[src/rtl/xvc_driver_operation.sv]
// xvc_driver_operation: start/done driver for Clause-22 MDIO transfers and PHY hardware reset.
// Optional macro SGMII_LOOPBACK_EN loops the SGMII RX pair straight back onto the TX pair.
module xvc_driver_operation #(
    parameter int MDC_DIV    = 20,
    parameter int RST_CYCLES = 1000
) (
    input  logic        clock,
    input  logic        reset,
    input  logic        start_port,
    output logic        done_port,
    output logic [31:0] return_port,
    input  logic [7:0]  operation,
    input  logic [31:0] address,
    input  logic [31:0] value,
    output logic        sgmii_tx_p,
    output logic        sgmii_tx_n,
    input  logic        sgmii_rx_p,
    input  logic        sgmii_rx_n,
    input  logic        sgmii_clk_p,
    input  logic        sgmii_clk_n,
    input  logic        eth_mdio_i,
    output logic        eth_mdio_o,
    output logic        eth_mdio_t,
    output logic        eth_mdc,
    output logic        eth_reset_n
);

    typedef enum logic [1:0] {IDLE, MDIO_SHIFT, PHY_RST, DONE} state_t;

    localparam int DIV_W = $clog2(MDC_DIV);
    localparam int RST_W = $clog2(RST_CYCLES + 1);

    state_t             state, state_d;
    logic [7:0]         op_q, op_d;
    logic [63:0]        frame_q, frame_d;
    logic [DIV_W-1:0]   div_cnt, div_cnt_d;
    logic [6:0]         half_cnt, half_cnt_d;
    logic [RST_W-1:0]   rst_cnt, rst_cnt_d;
    logic [15:0]        rd_data, rd_data_d;
    logic               done_d, mdc_d, mdio_o_d, mdio_t_d, reset_n_d;
    logic [31:0]        return_d;

    logic        div_tick, mdc_rise, mdc_fall, frame_end, rst_end, is_read, is_write;
    logic [63:0] new_frame;
    logic [6:0]  next_bit;

    assign is_read   = (op_q == 8'd0);
    assign is_write  = (operation == 8'd1);
    assign div_tick  = (div_cnt == DIV_W'(MDC_DIV - 1));
    assign mdc_rise  = (state == MDIO_SHIFT) && div_tick && !half_cnt[0];
    assign mdc_fall  = (state == MDIO_SHIFT) && div_tick && half_cnt[0];
    assign frame_end = mdc_fall && (half_cnt == 7'd127);
    assign rst_end   = (state == PHY_RST) && (rst_cnt == RST_W'(RST_CYCLES - 1));
    assign next_bit  = {1'b0, half_cnt[6:1]} + 7'd1;

    // Reads leave TA and data as 1s; the pad is released for those bits anyway.
    assign new_frame = {32'hFFFF_FFFF, 2'b01,
                        is_write ? 2'b01 : 2'b10,
                        address[9:5], address[4:0],
                        is_write ? {2'b10, value[15:0]} : 18'h3_FFFF};

    always_ff @(posedge clock) begin
        if (!reset) state <= IDLE;
        else        state <= state_d;
    end

    // NOTE: every signal assigned in a combinational block gets a default first, so no latch is inferred.
    always_comb begin
        state_d = state;
        case (state)
            IDLE: begin
                if (start_port) begin
                    case (operation)
                        8'd0, 8'd1: state_d = MDIO_SHIFT;
                        8'd2:       state_d = PHY_RST;
                        default:    state_d = DONE;
                    endcase
                end
            end
            MDIO_SHIFT: if (frame_end) state_d = DONE;
            PHY_RST:    if (rst_end)   state_d = DONE;
            DONE:       state_d = IDLE;
            default:    state_d = IDLE;
        endcase
    end

    always_comb begin
        op_d       = op_q;
        frame_d    = frame_q;
        div_cnt_d  = div_cnt;
        half_cnt_d = half_cnt;
        rst_cnt_d  = rst_cnt;
        rd_data_d  = rd_data;
        done_d     = 1'b0;
        return_d   = return_port;
        mdc_d      = eth_mdc;
        mdio_o_d   = eth_mdio_o;
        mdio_t_d   = eth_mdio_t;
        reset_n_d  = 1'b1;
        case (state)
            IDLE: begin
                if (start_port) begin
                    op_d = operation;
                    if (operation == 8'd0 || operation == 8'd1) begin
                        frame_d    = new_frame;
                        div_cnt_d  = '0;
                        half_cnt_d = '0;
                        rd_data_d  = '0;
                        mdc_d      = 1'b0;
                        mdio_o_d   = new_frame[63];
                        mdio_t_d   = 1'b0;
                    end else if (operation == 8'd2) begin
                        rst_cnt_d = '0;
                        reset_n_d = 1'b0;
                    end
                end
            end
            MDIO_SHIFT: begin
                if (div_tick) begin
                    div_cnt_d  = '0;
                    half_cnt_d = half_cnt + 7'd1;
                    mdc_d      = !eth_mdc;
                    if (mdc_rise && is_read && half_cnt[6:1] >= 6'd48)
                        rd_data_d = {rd_data[14:0], eth_mdio_i};
                    if (frame_end) begin
                        mdio_o_d = 1'b1;
                        mdio_t_d = 1'b1;
                    end else if (mdc_fall) begin
                        frame_d  = {frame_q[62:0], 1'b1};
                        mdio_o_d = frame_q[62];
                        mdio_t_d = is_read && (next_bit >= 7'd46);
                    end
                end else begin
                    div_cnt_d = div_cnt + DIV_W'(1);
                end
            end
            PHY_RST: begin
                reset_n_d = rst_end;
                if (!rst_end) rst_cnt_d = rst_cnt + RST_W'(1);
            end
            DONE: begin
                done_d = 1'b1;
                case (op_q)
                    8'd0:       return_d = {16'h0000, rd_data};
                    8'd1, 8'd2: return_d = 32'h0000_0000;
                    default:    return_d = 32'hFFFF_FFFF;
                endcase
            end
            default: ;
        endcase
    end

    // NOTE: sequential state is written with non-blocking assignments only, so every register samples pre-edge values.
    always_ff @(posedge clock) begin
        if (!reset) begin
            op_q        <= '0;
            frame_q     <= '1;
            div_cnt     <= '0;
            half_cnt    <= '0;
            rst_cnt     <= '0;
            rd_data     <= '0;
            done_port   <= 1'b0;
            return_port <= '0;
            eth_mdc     <= 1'b0;
            eth_mdio_o  <= 1'b1;
            eth_mdio_t  <= 1'b1;
            eth_reset_n <= 1'b0;
        end else begin
            op_q        <= op_d;
            frame_q     <= frame_d;
            div_cnt     <= div_cnt_d;
            half_cnt    <= half_cnt_d;
            rst_cnt     <= rst_cnt_d;
            rd_data     <= rd_data_d;
            done_port   <= done_d;
            return_port <= return_d;
            eth_mdc     <= mdc_d;
            eth_mdio_o  <= mdio_o_d;
            eth_mdio_t  <= mdio_t_d;
            eth_reset_n <= reset_n_d;
        end
    end

`ifdef SGMII_LOOPBACK_EN
    assign sgmii_tx_p = sgmii_rx_p;
    assign sgmii_tx_n = sgmii_rx_n;
    logic unused_inputs;
    assign unused_inputs = ^{sgmii_clk_p, sgmii_clk_n, address[31:10], value[31:16], frame_q[63]};
`else
    assign sgmii_tx_p = 1'b0;
    assign sgmii_tx_n = 1'b1;
    logic unused_inputs;
    assign unused_inputs = ^{sgmii_rx_p, sgmii_rx_n, sgmii_clk_p, sgmii_clk_n,
                             address[31:10], value[31:16], frame_q[63]};
`endif

endmodule

[config.mk]
export PLATFORM = ihp-sg13g2
export DESIGN_NAME = xvc_driver_operation
export DESIGN_NICKNAME = d
export VERILOG_FILES = /design/src/rtl/xvc_driver_operation.sv
export SDC_FILE = /design/constraint.sdc
export NUM_CORES = 1
export LEC_CHECK = 0
export BUFFER_PORTS_ARGS = -buffer_cell sg13g2_buf_2
export CAP_MARGIN = 5
export CORE_ASPECT_RATIO = 1.2
export CORE_MARGIN = 17
export CORE_UTILIZATION = 35
export CTS_CLUSTER_DIAMETER = 60
export DETAILED_ROUTE_END_ITERATION = 12
export PLACE_DENSITY_LB_ADDON = 0.12
export SLEW_MARGIN = 20
export SYNTH_ARGS = -nofsm -noshare
export SYNTH_HDL_FRONTEND = slang
export SYNTH_SLANG_ARGS = --single-unit
[constraint.sdc]
create_clock -name clock -period 2.15 [get_ports clock]
set_input_delay 0.215 -clock clock [delete_from_list [all_inputs] [get_ports clock]]
set_output_delay 0.215 -clock clock [all_outputs]
set_load 0.01 [all_outputs]
# Yosys cells after proc, flatten, opt, wreduce, memory -nomap -nowiden
# Cells that the tools add are included.
[classes]
mux = 51
n_eq_ne = 22
add_sub_neg = 4
magnitude_cmp = 2
reduce_logical = 26
[op_table]
columns = ["op", "count"]
rows = [
  ["$mux W63", 5],
  ["$pmux W63 S2", 1],
  ["$mux W16", 4],
  ["$pmux W32 S2", 1],
  ["$mux W10", 4],
  ["$pmux W16 S2", 1],
  ["$mux W7", 3],
  ["$ne A2 B2 Y1 const B", 10],
  ["$pmux W10 S2", 1],
  ["$mux W17", 1],
  ["$eq A8 B1 Y1 const B", 2],
  ["$eq A8 B2 Y1 const B", 2],
  ["$logic_not A8 Y1", 2],
  ["$mux W1", 15],
  ["$mux W5", 3],
  ["$reduce_and A5 Y1", 3],
  ["$pmux W7 S2", 1],
  ["$add A10 B1 Y10 const B", 1],
  ["$eq A10 B10 Y1 const B", 1],
  ["$pmux W5 S2", 1],
  ["$logic_and A1 B1 Y1", 8],
  ["$mux W2", 4],
  ["$pmux W1 S2", 4],
  ["$pmux W2 S4", 1],
  ["21 further kinds", 26],
]
[totals]
register_bits = 148

# Logic depth before layout (Yosys ltp)
# Gate-level depths: netlist (run 1).
[logic_depth]
depth_word = 8
depth_mapped = 10

# Worst setup path before layout (run 1)
# Ideal clock, no wire load.
[synth_path]
path_kind = "in2reg"
from = "in operation[2]"
to = "reg frame_q[28]"
path_buffers = 2
setup_ps = 126
arrival_time_ps = 1209
stages = 7
path_slack_ps = 815
cell_sequence = "nor4_2 -> nand4_1 -> a22oi_1 -> buf_8 -> buf_16 -> and3_1 -> o21ai_1"
[synth_via]
elab_chain_len = 5
[synth_lines]
columns = ["item", "line_no", "rtl"]
rows = [
  ["start: declaration", "12", "input logic [7:0] operation,"],
  ["$eq A8 B1 Y1", "48, 104", ""],
  ["$mux W2", "58", "is_write ? 2'b01 : 2'b10,"],
  ["$mux W63", "104", "if (operation == 8'd0 || operation == 8'd1) begin"],
  ["$mux W63", "102", "if (start_port) begin"],
  ["$pmux W63 S2", "100", "case (state)"],
  ["end signal: assignment", "170", "frame_q <= frame_d;"],
  ["end: declaration", "35", "logic [63:0] frame_q, frame_d;"],
]
# Parallel ways exist; a longest one is shown, timed or not. The select of a mux whose other input is x is not followed.
# A chain may end at the register's enable or synchronous reset.

# Final worst setup path (run 1)
[layout_path]
from = "in operation[3]"
to = "reg frame_q[1]"
[layout_via]
elab_chain_len = 5
[layout_lines]
columns = ["item", "line_no", "rtl"]
rows = [
  ["$eq A8 B1 Y1", "48, 104", ""],
  ["$mux W17", "60", "is_write ? {2'b10, value[15:0]} : 18'h3_FFFF};"],
  ["$mux W63", "104", ""],
  ["$mux W63", "102", ""],
  ["$pmux W63 S2", "100", ""],
]
# Parallel ways exist; a longest one is shown, timed or not. The select of a mux whose other input is x is not followed.

==> metrics.yaml, run 1 <==
status:
  status: "finished, violations left"
  failed_checks: "max-fanout violations"
clock_network:
  path_clk_slew_ns: 0.03
  post-cts-setup-buffer-count: 0
  max-clock-path-buffers: 3
  cts_htree_levels: 5
  cts_made_buffers: 49
  clk_latency_ns: 0.38
  cts.root.buffer_cell: "buf_8"
  cts.sinks: 133
  cts_tree: "done"
logic_synthesis:
  synthTopCellsByCount: "133 x dfrbpq_1, 110 x nor2_1, 66 x nand2_1"
  synth_area_leaders: "dfrbpq_1 51%, nor2_1 6.3%, a21oi_1 4.3%"
  synth_area_leader_cell: "dfrbpq_1"
  synth.most_common_cell: "dfrbpq_1"
  ys_ff_latch: 133
  yosysTopAreaCellShare: 0.5113
  ys_seq_area_frac: 0.5113
  yosysUniqueCellTypes: 36
  synth_cells: 778
  yosysWarnings: 1
  synth_ff_type: "dfrbpq_1"
  syn_avg_cell_area_um2: 16.38
  syn_area_um2: 12740
critical_path:
  end_kind: "register"
  cp.buffers_inverters: 4
  r2r_cells: 8
  crit_fanout: 8
  max_stage_delay_ns: 0.36
  critical_path.cell_chain: "dlygate4sd3_1 -> buf_2 -> nor4_2 -> nand4_1 -> a22oi_1 -> buf_1 -> buf_1 -> nand2b_1 -> nand3_1"
  r2r-end: "frame_q[1]$_SDFFE_PN1P_"
  start_kind: "primary input"
  cp_slowest_cell: "dlygate4sd3_1"
  crit_arrival_ns: 2.01
  cp_common_cell: "buf_1"
  rrSetupSlack_ns: 0.38
  worst_ep_required_time_ns: 2.38
  r2r-start: "state[0]$_SDFFE_PN0P_"
  path_delay_family: "buffers and inverters"
  worstSetupPathType: "in2reg"
power:
  swShare: 0.1643
  p_comb_frac: 0.038
  leakagePower_nw: 1310
  pwr-share-clk: 0.473
  power_mw: 6.606
  pwr_density_cell_nw_per_um2: 420.1
  switching_power_mw: 1.085
  p_int_mw: 5.519
  ir_drop_v: 0.01080
  sequentialPowerShare: 0.489
die:
  core_um2: 35470
  rows: 54
  start_util: 0.3593
  die_y_um: 243.0
  die_area_um2: 50600
  die_w_um: 208.2
  io_pins: 119
  nWellTaps: 0
worst_hold_path:
  min-delay-start: "reset"
  hold_class: "in2reg"
  hold_end: "frame_q[18]$_SDFFE_PN1P_"
  whs_path_depth: 2
grt:
  grt_overflow_total: 0
  grt_max_degree: 17
  grt_pass1_vias: 5732
  gr-usage-all-layers: 0.05862
  antenna_found_initial: 0
  grt_pass1_wl_um: 34760
cells_and_area:
  syn2layout_area_growth_pct: 23.38
  multiInputGateArea_um2: 5204
  stdcell_count: 1052
  design_area_um2: 15720
  final_core_util: 0.4433
  seqCellArea_um2: 6516
  layout-drive-gt1-share: 0.1483
  fill_cells: 2196
  nNetsFinal: 1129
  n_antenna_cell: 0
routing:
  ant_nets: 0
  drt_first_pass_iters: 4
  wire_per_inst_um: 20.64
  drc: 0
  drt-initial-drc-count: 241
  vias_per_cell: 5.163
  vias: 5431
  drt-total-wl_um: 21710
placed_design:
  placed_area_um2: 14130
  portBuffers: 74
  dp_cells: 994
  place_ws_ns: 0.3573
  place_congestion: 0.4547
  place_hpwl_um: 16150
timing:
  fmaxAchievable_mhz: 562.7
  setup_ws_ns: 0.3729
  fin_hold_ws_ns: 0.03137
  finalHoldViolations: 0
  rsz0062_at_grt: "no"
  drv_fanout: 1
  finalSetupViolations: 0
  slew_headroom: 0.7789
  final.period_utilization: 0.8266
  layout_min_cycle_time_ns: 1.777
  worst-slew-pin-transition_ns: 0.5544
  tns_ns: 0
  slew_violations: 0
  fin_skew_ns: 0.01741
job:
  maxCapViolations: 0
-- registers in the layout, summed over array words and instances, names as in the netlist --
name and flops:
state 2, div_cnt 5, op_q 8, rst_cnt 10
eth_mdio_t 1, return_port 17, eth_reset_n 1, eth_mdc 1
eth_mdio_o 1, frame_q 63, rd_data 16, half_cnt 7
done_port 1
-- worst reg2reg max path, stage by stage (launching register included) --
cell	delay (ns)
dfrbpq_1	0.18
buf_1	0.14
inv_1	0.15
nand4_1	0.19
a22oi_1	0.35
buf_1	0.25
buf_1	0.19
nand2b_1	0.10
nand3_1	0.07
-- cell usage in the layout (no fill, tap or decap), types with 2 or more instances in the layout --
cell type      instances
tiehi                134
dfrbpq_1             133
nor2_1               110
buf_1                 79
buf_2                 75
nand2_1               66
a21oi_1               60
nand2b_1              54
o21ai_1               43
and2_1                39
buf_8                 33
nand3_1               30
inv_1                 29
a21oi_2               20
mux2_1                20
a22oi_1               17
nor2b_1               16
buf_16                16
nor3_1                10
and3_1                 8
nor4_1                 8
nand4_1                7
mux2_2                 7
or3_1                  7
a21o_1                 5
dlygate4sd3_1          4
and4_1                 3
or2_1                  3
xnor2_1                3
buf_4                  3
a221oi_1               2
xor2_1                 2
nand3b_1               2
-- cell families after synthesis --
kind of cell | after synthesis | share of synthesized area
compound gates | 147 | 0.1178
xor+xnor | 5 | 0.005695
buf+inv | 98 | 0.07930
flops | 133 | 0.5113
mux | 27 | 0.03944
other cells | 2 | 0.001139
simple gates | 366 | 0.2453
-- what timing repair did --
action	4_1_cts	5_1_grt
endpoints found under the hold margin	0	4
hold buffers	0	4
gates resized for setup	0	0
-- per-layer routing --
layer   GRT usage  up-vias  wire [um]
Metal1          -     3100          -
Metal2     0.1457     2298      11810
Metal3    0.09378       33       9668
Metal4          0        0        233
Metal5          0        -          0
-- area by class of cell --
class	count	share of cell area
tie cells	135	0.06231
clock buffers	49	0.09566
repair buffers	161	0.08666
clock inverters	5	0.001731
flip-flops and latches	133	0.4144
inverters	24	0.008308
multi-input cells	545	0.3309
-- power by group through the flow --
stage	registers, mW	clock network [mW]	logic [mW]
after floorplan	3.25	0	0.151
after CTS	3.23	3.18	0.249
after global routing	3.23	3.32	0.286
final	3.23	3.12	0.251
after global placement	3.25	0	0.248
after detailed placement	3.25	0	0.248
-- how the worst max path moves through the flow --
stage | from | to | slack (ns) | cells after the start
after floorplan | operation[2] | frame_q[28]$_SDFFE_PN1P_ | 0.81 | 7
after global placement | operation[2] | frame_q[5]$_SDFFE_PN1P_ | 0.32 | 8
after detailed placement | operation[2] | frame_q[50]$_SDFFE_PN1P_ | 0.36 | 9
after CTS | state[0]$_SDFFE_PN0P_ | frame_q[5]$_SDFFE_PN1P_ | 0.34 | 8
after global routing | state[0]$_SDFFE_PN0P_ | frame_q[5]$_SDFFE_PN1P_ | 0.13 | 8
final | operation[3] | frame_q[1]$_SDFFE_PN1P_ | 0.37 | 9
Note: power is estimated with default switching activity, not from simulation.
==> run 2, diff against run 1 <==
clock period = 1.55 ns   (was 2.15 ns; I/O delays follow)
==> metrics.yaml, run 2 (synthesized netlist as in run 1, its figures left out) <==
critical_path:
  rrSetupSlack_ns: 0.15  # -0.23 ns
  worstSetupPathType: "in2reg"
  cp_slowest_cell: "dlygate4sd3_1"
  critical_path.cell_chain: "dlygate4sd3_1 -> buf_2 -> nor4_2 -> nand4_1 -> a22oi_1 -> buf_8 -> buf_4 -> buf_8 -> buf_2 -> buf_1 -> a21oi_1"
  start_kind: "primary input"
  crit_arrival_ns: 1.70  # -0.31 ns
  end_kind: "register"
  r2r-start: "state[1]$_SDFFE_PN0P_"
  max_stage_delay_ns: 0.36  # about the same
  crit_fanout: 8  # unchanged
  r2r_cells: 10  # +2
  r2r-end: "frame_q[47]$_SDFFE_PN1P_"
  worst_ep_required_time_ns: 1.79  # -0.59 ns
routing:
  drt-total-wl_um: 21660  # -0.26%
  wire_per_inst_um: 20.26  # -1.8%
  drc: 0  # unchanged
  drt_first_pass_iters: 4  # unchanged
  vias: 5486  # +1.0%
  ant_nets: 0  # unchanged
  drt-initial-drc-count: 231  # -4.1%
  vias_per_cell: 5.132  # -0.59%
clock_network:
  max-clock-path-buffers: 3  # unchanged
  cts.root.buffer_cell: "buf_8"
  cts_tree: "done"
  cts_made_buffers: 49  # unchanged
  post-cts-setup-buffer-count: 0  # unchanged
  path_clk_slew_ns: 0.02  # about the same
  cts.sinks: 133  # unchanged
  clk_latency_ns: 0.37  # about the same
  cts_htree_levels: 5  # unchanged
placed_design:
  portBuffers: 74  # unchanged
  place_hpwl_um: 16130  # -0.15%
  dp_cells: 1007  # +1.3%
  place_congestion: 0.4556  # +0.20%
power:
  pwr-share-clk: 0.471  # -0.002
  sequentialPowerShare: 0.489  # about the same
  switching_power_mw: 1.493  # +38%
  ir_drop_v: 0.009265  # -14%
  p_int_mw: 7.668  # +39%
  leakagePower_nw: 1301  # -0.75%
  pwr_density_cell_nw_per_um2: 571.0  # +36%
  p_comb_frac: 0.040  # +0.002
  swShare: 0.1630  # -0.001308
cells_and_area:
  top_register: "frame_q"
  n_antenna_cell: 0  # unchanged
  layout_common_cells: "134 x tiehi, 133 x dfrbpq_1, 110 x nor2_1, 92 x buf_2, 68 x buf_1"
  syn2layout_area_growth_pct: 25.90
  final_common_cell: "tiehi"
  nNetsFinal: 1146  # +1.5%
  largest_reg_flops: 63  # unchanged
  multiInputGateArea_um2: 5229  # +0.49%
  layout-drive-gt1-share: 0.1721  # +0.02383
  fill_cells: 2187  # -0.41%
  reg_top3: "frame_q x63, return_port x17, rd_data x16"
  seqCellArea_um2: 6516  # unchanged
  stdcell_count: 1069  # +1.6%
worst_hold_path:
  min-delay-start: "value[0]"
  hold_end: "frame_q[0]$_SDFFE_PN1P_"
  whs_path_depth: 3  # +1
  hold_class: "in2reg"
timing:
  fin_skew_ns: 0.01181  # -0.005596 ns
  slew_headroom: 0.8751  # +0.09614
  slew_violations: 0  # unchanged
  fin_hold_ws_ns: 0.06088  # +0.02951 ns
  rsz0062_at_grt: "no"
  finalHoldViolations: 0  # unchanged
  final.period_utilization: 0.9377
  finalSetupViolations: 0  # unchanged
  fmaxAchievable_mhz: 688.0
  layout_min_cycle_time_ns: 1.453
  drv_fanout: 1  # unchanged
  worst-slew-pin-transition_ns: 0.3133  # -0.2411 ns
  tns_ns: 0  # unchanged
grt:
  grt_max_degree: 17  # unchanged
  grt_overflow_total: 0  # unchanged
  grt_pass1_wl_um: 34840  # +0.23%
  grt_pass1_vias: 5841  # +1.9%
  antenna_found_initial: 0  # unchanged
  gr-usage-all-layers: 0.05869  # +0.00007710
status:
  status: "finished, violations left"
  failed_checks: "max-fanout violations"
die:
  rows: 54  # unchanged
  die_w_um: 208.2  # unchanged
  io_pins: 119  # unchanged
  core_um2: 35470  # unchanged
  nWellTaps: 0  # unchanged
  die_area_um2: 50600  # unchanged
  die_y_um: 243.0  # unchanged
  start_util: 0.3593  # unchanged
job:
  maxCapViolations: 0  # unchanged
==> run 2: cell count changes in the layout (fill, tap and decap cells not counted), sizes merged <==
cell         before  now
dlygate4sd3       4    8
buf             206  219
==> run 2: cell type report <==
| class | count | area share |
|---|---|---|
| sequential | 133 | 0.4061 |
| multi-input combinational | 545 | 0.3259 |
| timing repair buffer | 178 | 0.1034 |
| clock buffer | 49 | 0.09375 |
| tie | 135 | 0.06107 |
| inverter | 24 | 0.008142 |
| clock inverter | 5 | 0.001696 |
==> run 2: worst max-delay path: cells and delay by family <==
family / cells / cell delay (ns)
buf+inv: 7 / 0.93
simple gates: 2 / 0.38
compound gates: 2 / 0.22
==> run 2: worst max-delay path by stage <==
stage | start | to | slack [ns]
global route | state[0]$_SDFFE_PN0P_ | frame_q[9]$_SDFFE_PN1P_ | 0.009
CTS | operation[2] | frame_q[48]$_SDFFE_PN1P_ | 0.01
finish | operation[2] | frame_q[47]$_SDFFE_PN1P_ | 0.1
global placement | state[1]$_SDFFE_PN0P_ | frame_q[49]$_SDFFE_PN1P_ | 0.11
floorplan | operation[2] | frame_q[28]$_SDFFE_PN1P_ | 0.27
detailed placement | state[1]$_SDFFE_PN0P_ | frame_q[48]$_SDFFE_PN1P_ | 0.008
==> run 2: per-stage QoR <==
stage / cell area (um2) / worst slack (ns) / power, mW / utilization
global route: 16040 / 0.008910 / 9.477 / 0.4524
global placement: 14330 / 0.1116 / 4.862 / 0.4039
floorplan: 13710 / 0.2746 / 4.724 / -
CTS: 16010 / 0.01318 / 9.236 / 0.4513
detailed placement: 14340 / 0.007511 / 4.862 / 0.4043
finish: 16040 / 0.09651 / 9.162 / 0.4524
==> run 2: power groups by stage <==
| stage | Sequential, mW | Combinational (mW) | Clock (mW) |
|---|---|---|---|
| after global routing | 4.48 | 0.415 | 4.58 |
| after global placement | 4.51 | 0.350 | 0 |
| after detailed placement | 4.51 | 0.350 | 0 |
| after CTS | 4.48 | 0.365 | 4.39 |
| final | 4.48 | 0.365 | 4.32 |
| after floorplan | 4.51 | 0.209 | 0 |
==> run 2: per-layer routing <==
layer   track usage  up-vias  wire (um)
Metal5            0        -          0
Metal4            0        0         82
Metal3      0.09571       20       9577
Metal2       0.1436     2330      12000
Metal1            -     3136          -
==> run 2: what timing repair did <==
item,4_1_cts,5_1_grt
gates resized for setup,1,8
hold buffers,8,0
endpoints found under the setup margin,7,35
pin swaps,2,2
endpoints found under the hold margin,8,0
==> run 3, diff against run 2 <==
CTS_BUF_LIST = sg13g2_buf_4 sg13g2_buf_8   (was not set)
==> metrics.yaml, run 3 (synthesized netlist as in run 1, its figures left out) <==
critical_path:
  r2r-start: "state[1]$_SDFFE_PN0P_"
  rrSetupSlack_ns: 0.14  # about the same
  r2r_cells: 10  # unchanged
  worst_ep_required_time_ns: 1.73  # -0.06 ns
  crit_arrival_ns: 1.59  # -0.11 ns
  start_kind: "register"
  r2r-end: "frame_q[17]$_SDFFE_PN1P_"
  worstSetupPathType: "reg2reg"
  crit_fanout: 7  # -1
  end_kind: "register"
clock_network:
  cts.sinks: 133  # unchanged
  cts.root.buffer_cell: "buf_8"
  post-cts-setup-buffer-count: 0  # unchanged
  max-clock-path-buffers: 3  # unchanged
  cts_htree_levels: 5  # unchanged
  path_clk_slew_ns: 0.02  # about the same
  cts_made_buffers: 49  # unchanged
  cts_tree: "done"
  clk_latency_ns: 0.30  # -0.07 ns
placed_design:
  place_hpwl_um: 16130  # unchanged
  place_congestion: 0.4556  # unchanged
  portBuffers: 74  # unchanged
  place_ws_ns: 0.007511  # unchanged
  dp_cells: 1007  # unchanged
routing:
  vias_per_cell: 5.157  # +0.50%
  dr_wl_metal4_um: 126  # +54%
  drt-initial-drc-count: 233  # +0.87%
  vias: 5472  # -0.26%
  metal2Wirelength_um: 11870  # -1.1%
  wire_per_inst_um: 20.29  # +0.17%
  drt-total-wl_um: 21530  # -0.58%
  route.metal3.wl_um: 9540  # -0.39%
  ant_nets: 0  # unchanged
  drt_first_pass_iters: 4  # unchanged
  drc: 0  # unchanged
worst_hold_path:
  hold_class: "in2reg"
  whs_path_depth: 3  # unchanged
  min-delay-start: "operation[3]"
  hold_end: "op_q[3]$_SDFFE_PN0P_"
power:
  power_mw: 8.267  # -9.8%
  p_comb_frac: 0.043  # +0.003
  sequentialPowerShare: 0.542  # +0.053
  pwr_density_cell_nw_per_um2: 531.5  # -6.9%
  swShare: 0.1640  # +0.001070
  pwr-share-clk: 0.415  # -0.056
  ir_drop_v: 0.01908  # +110%
  p_int_mw: 6.909  # -9.9%
  switching_power_mw: 1.356  # -9.2%
  leakagePower_nw: 1317  # +1.3%
timing:
  rsz0062_at_grt: "no"
  slew_headroom: 0.8749  # about the same
  fmaxAchievable_mhz: 708.8  # +3.0%
  setup_ws_ns: 0.1391  # +0.04257 ns
  drv_fanout: 1  # unchanged
  layout_min_cycle_time_ns: 1.411  # -0.04257 ns
  finalHoldViolations: 0  # unchanged
  tns_ns: 0  # unchanged
  fin_skew_ns: 0.009901  # -0.001911 ns
  slew_violations: 0  # unchanged
  finalSetupViolations: 0  # unchanged
  final.period_utilization: 0.9103  # -0.02747
  worst-slew-pin-transition_ns: 0.3136  # +0.0002832 ns
die:
  die_y_um: 243.0  # unchanged
  nWellTaps: 0  # unchanged
  io_pins: 119  # unchanged
  die_w_um: 208.2  # unchanged
  start_util: 0.3593  # unchanged
  core_um2: 35470  # unchanged
  rows: 54  # unchanged
  die_area_um2: 50600  # unchanged
cells_and_area:
  layout_common_cells: "134 x tiehi, 133 x dfrbpq_1, 110 x nor2_1, 93 x buf_2, 68 x buf_1"
  final_common_cell: "tiehi"
  reg_top3: "frame_q x63, return_port x17, rd_data x16"
  fill_cells: 2221  # +1.6%
  stdcell_count: 1061  # -0.75%
  layout-drive-gt1-share: 0.1725  # +0.0003553
  syn2layout_area_growth_pct: 22.04
  n_antenna_cell: 0  # unchanged
  nNetsFinal: 1138  # -0.70%
  top_register: "frame_q"
  largest_reg_flops: 63  # unchanged
grt:
  grt_pass1_vias: 5810  # -0.53%
  gr-usage-all-layers: 0.05833  # -0.0003662
  grt_pass1_wl_um: 34620  # -0.62%
  antenna_found_initial: 0  # unchanged
  grt_max_degree: 17  # unchanged
  grt_overflow_total: 0  # unchanged
status:
  failed_checks: "max-fanout violations"
  status: "finished, violations left"
job:
  maxCapViolations: 0  # unchanged
## run 3: cell type report
| type | instances | area (um2) | area share |
|---|---|---|---|
| Multi-Input combinational cell | 545 | 5222 | 0.3357 |
| Sequential cell | 133 | 6516 | 0.4189 |
| Inverter | 24 | 130.6 | 0.008399 |
| Timing Repair Buffer | 170 | 1522 | 0.09788 |
| Clock buffer | 49 | 1156 | 0.07431 |
| Tie cell | 135 | 979.8 | 0.06300 |
| Clock inverter | 5 | 27.22 | 0.001750 |
## run 3: metrics by stage
step,hold slack [ns],cell area (um2),util
finish,0.05300,15550,0.4385
floorplan,0.2608,13710,-
detailed placement,0.2884,14340,0.4043
global placement,0.2870,14330,0.4039
global route,0.03096,15550,0.4385
CTS,0.03080,15520,0.4377
## run 3: worst max-delay path by stage
| stage | start | endpoint | slack [ns] | cells past startpoint |
|---|---|---|---|---|
| after floorplan | operation[2] | frame_q[28]$_SDFFE_PN1P_ | 0.27 | 7 |
| after global placement | state[1]$_SDFFE_PN0P_ | frame_q[49]$_SDFFE_PN1P_ | 0.11 | 9 |
| after detailed placement | state[1]$_SDFFE_PN0P_ | frame_q[48]$_SDFFE_PN1P_ | 0.008 | 10 |
| after CTS | state[1]$_SDFFE_PN0P_ | frame_q[48]$_SDFFE_PN1P_ | 0.002 | 10 |
| after global routing | state[0]$_SDFFE_PN0P_ | frame_q[9]$_SDFFE_PN1P_ | 0.02 | 8 |
| final | state[1]$_SDFFE_PN0P_ | frame_q[17]$_SDFFE_PN1P_ | 0.14 | 10 |
## run 3: timing repair
| item | 4_1_cts | 5_1_grt |
|---|---|---|
| resized for setup | 0 | 7 |
| pin swaps | 1 | 2 |
| hold endpoints to repair | 0 | 0 |
| hold buffers | 0 | 0 |
| setup endpoints to repair | 6 | 45 |
## run 3: power by group through the flow
stage                     sequential [mW]  clock [mW]  combinational (mW)
after floorplan                      4.51           0               0.209
after global placement               4.51           0               0.350
after detailed placement             4.51           0               0.350
after CTS                            4.48        3.51               0.352
after global routing                 4.48        3.68               0.401
final                                4.48        3.43               0.352
## run 3: metal layers
metal | vias to the layer above | GRT usage | share of wire
Metal5 | - | 0 | 0
Metal4 | 0 | 0 | 0.0059
Metal1 | 3121 | - | -
Metal2 | 2321 | 0.1435 | 0.55
Metal3 | 30 | 0.09447 | 0.44
## run 3: critical path: stages, from the launching register on
cell and delay, ns:
dfrbpq_1 0.19, buf_2 0.12, nor2b_2 0.07, nand4_1 0.19, a22oi_1 0.18, buf_8 0.13
buf_4 0.11, buf_8 0.07, buf_2 0.10, buf_1 0.09, a21oi_2 0.05
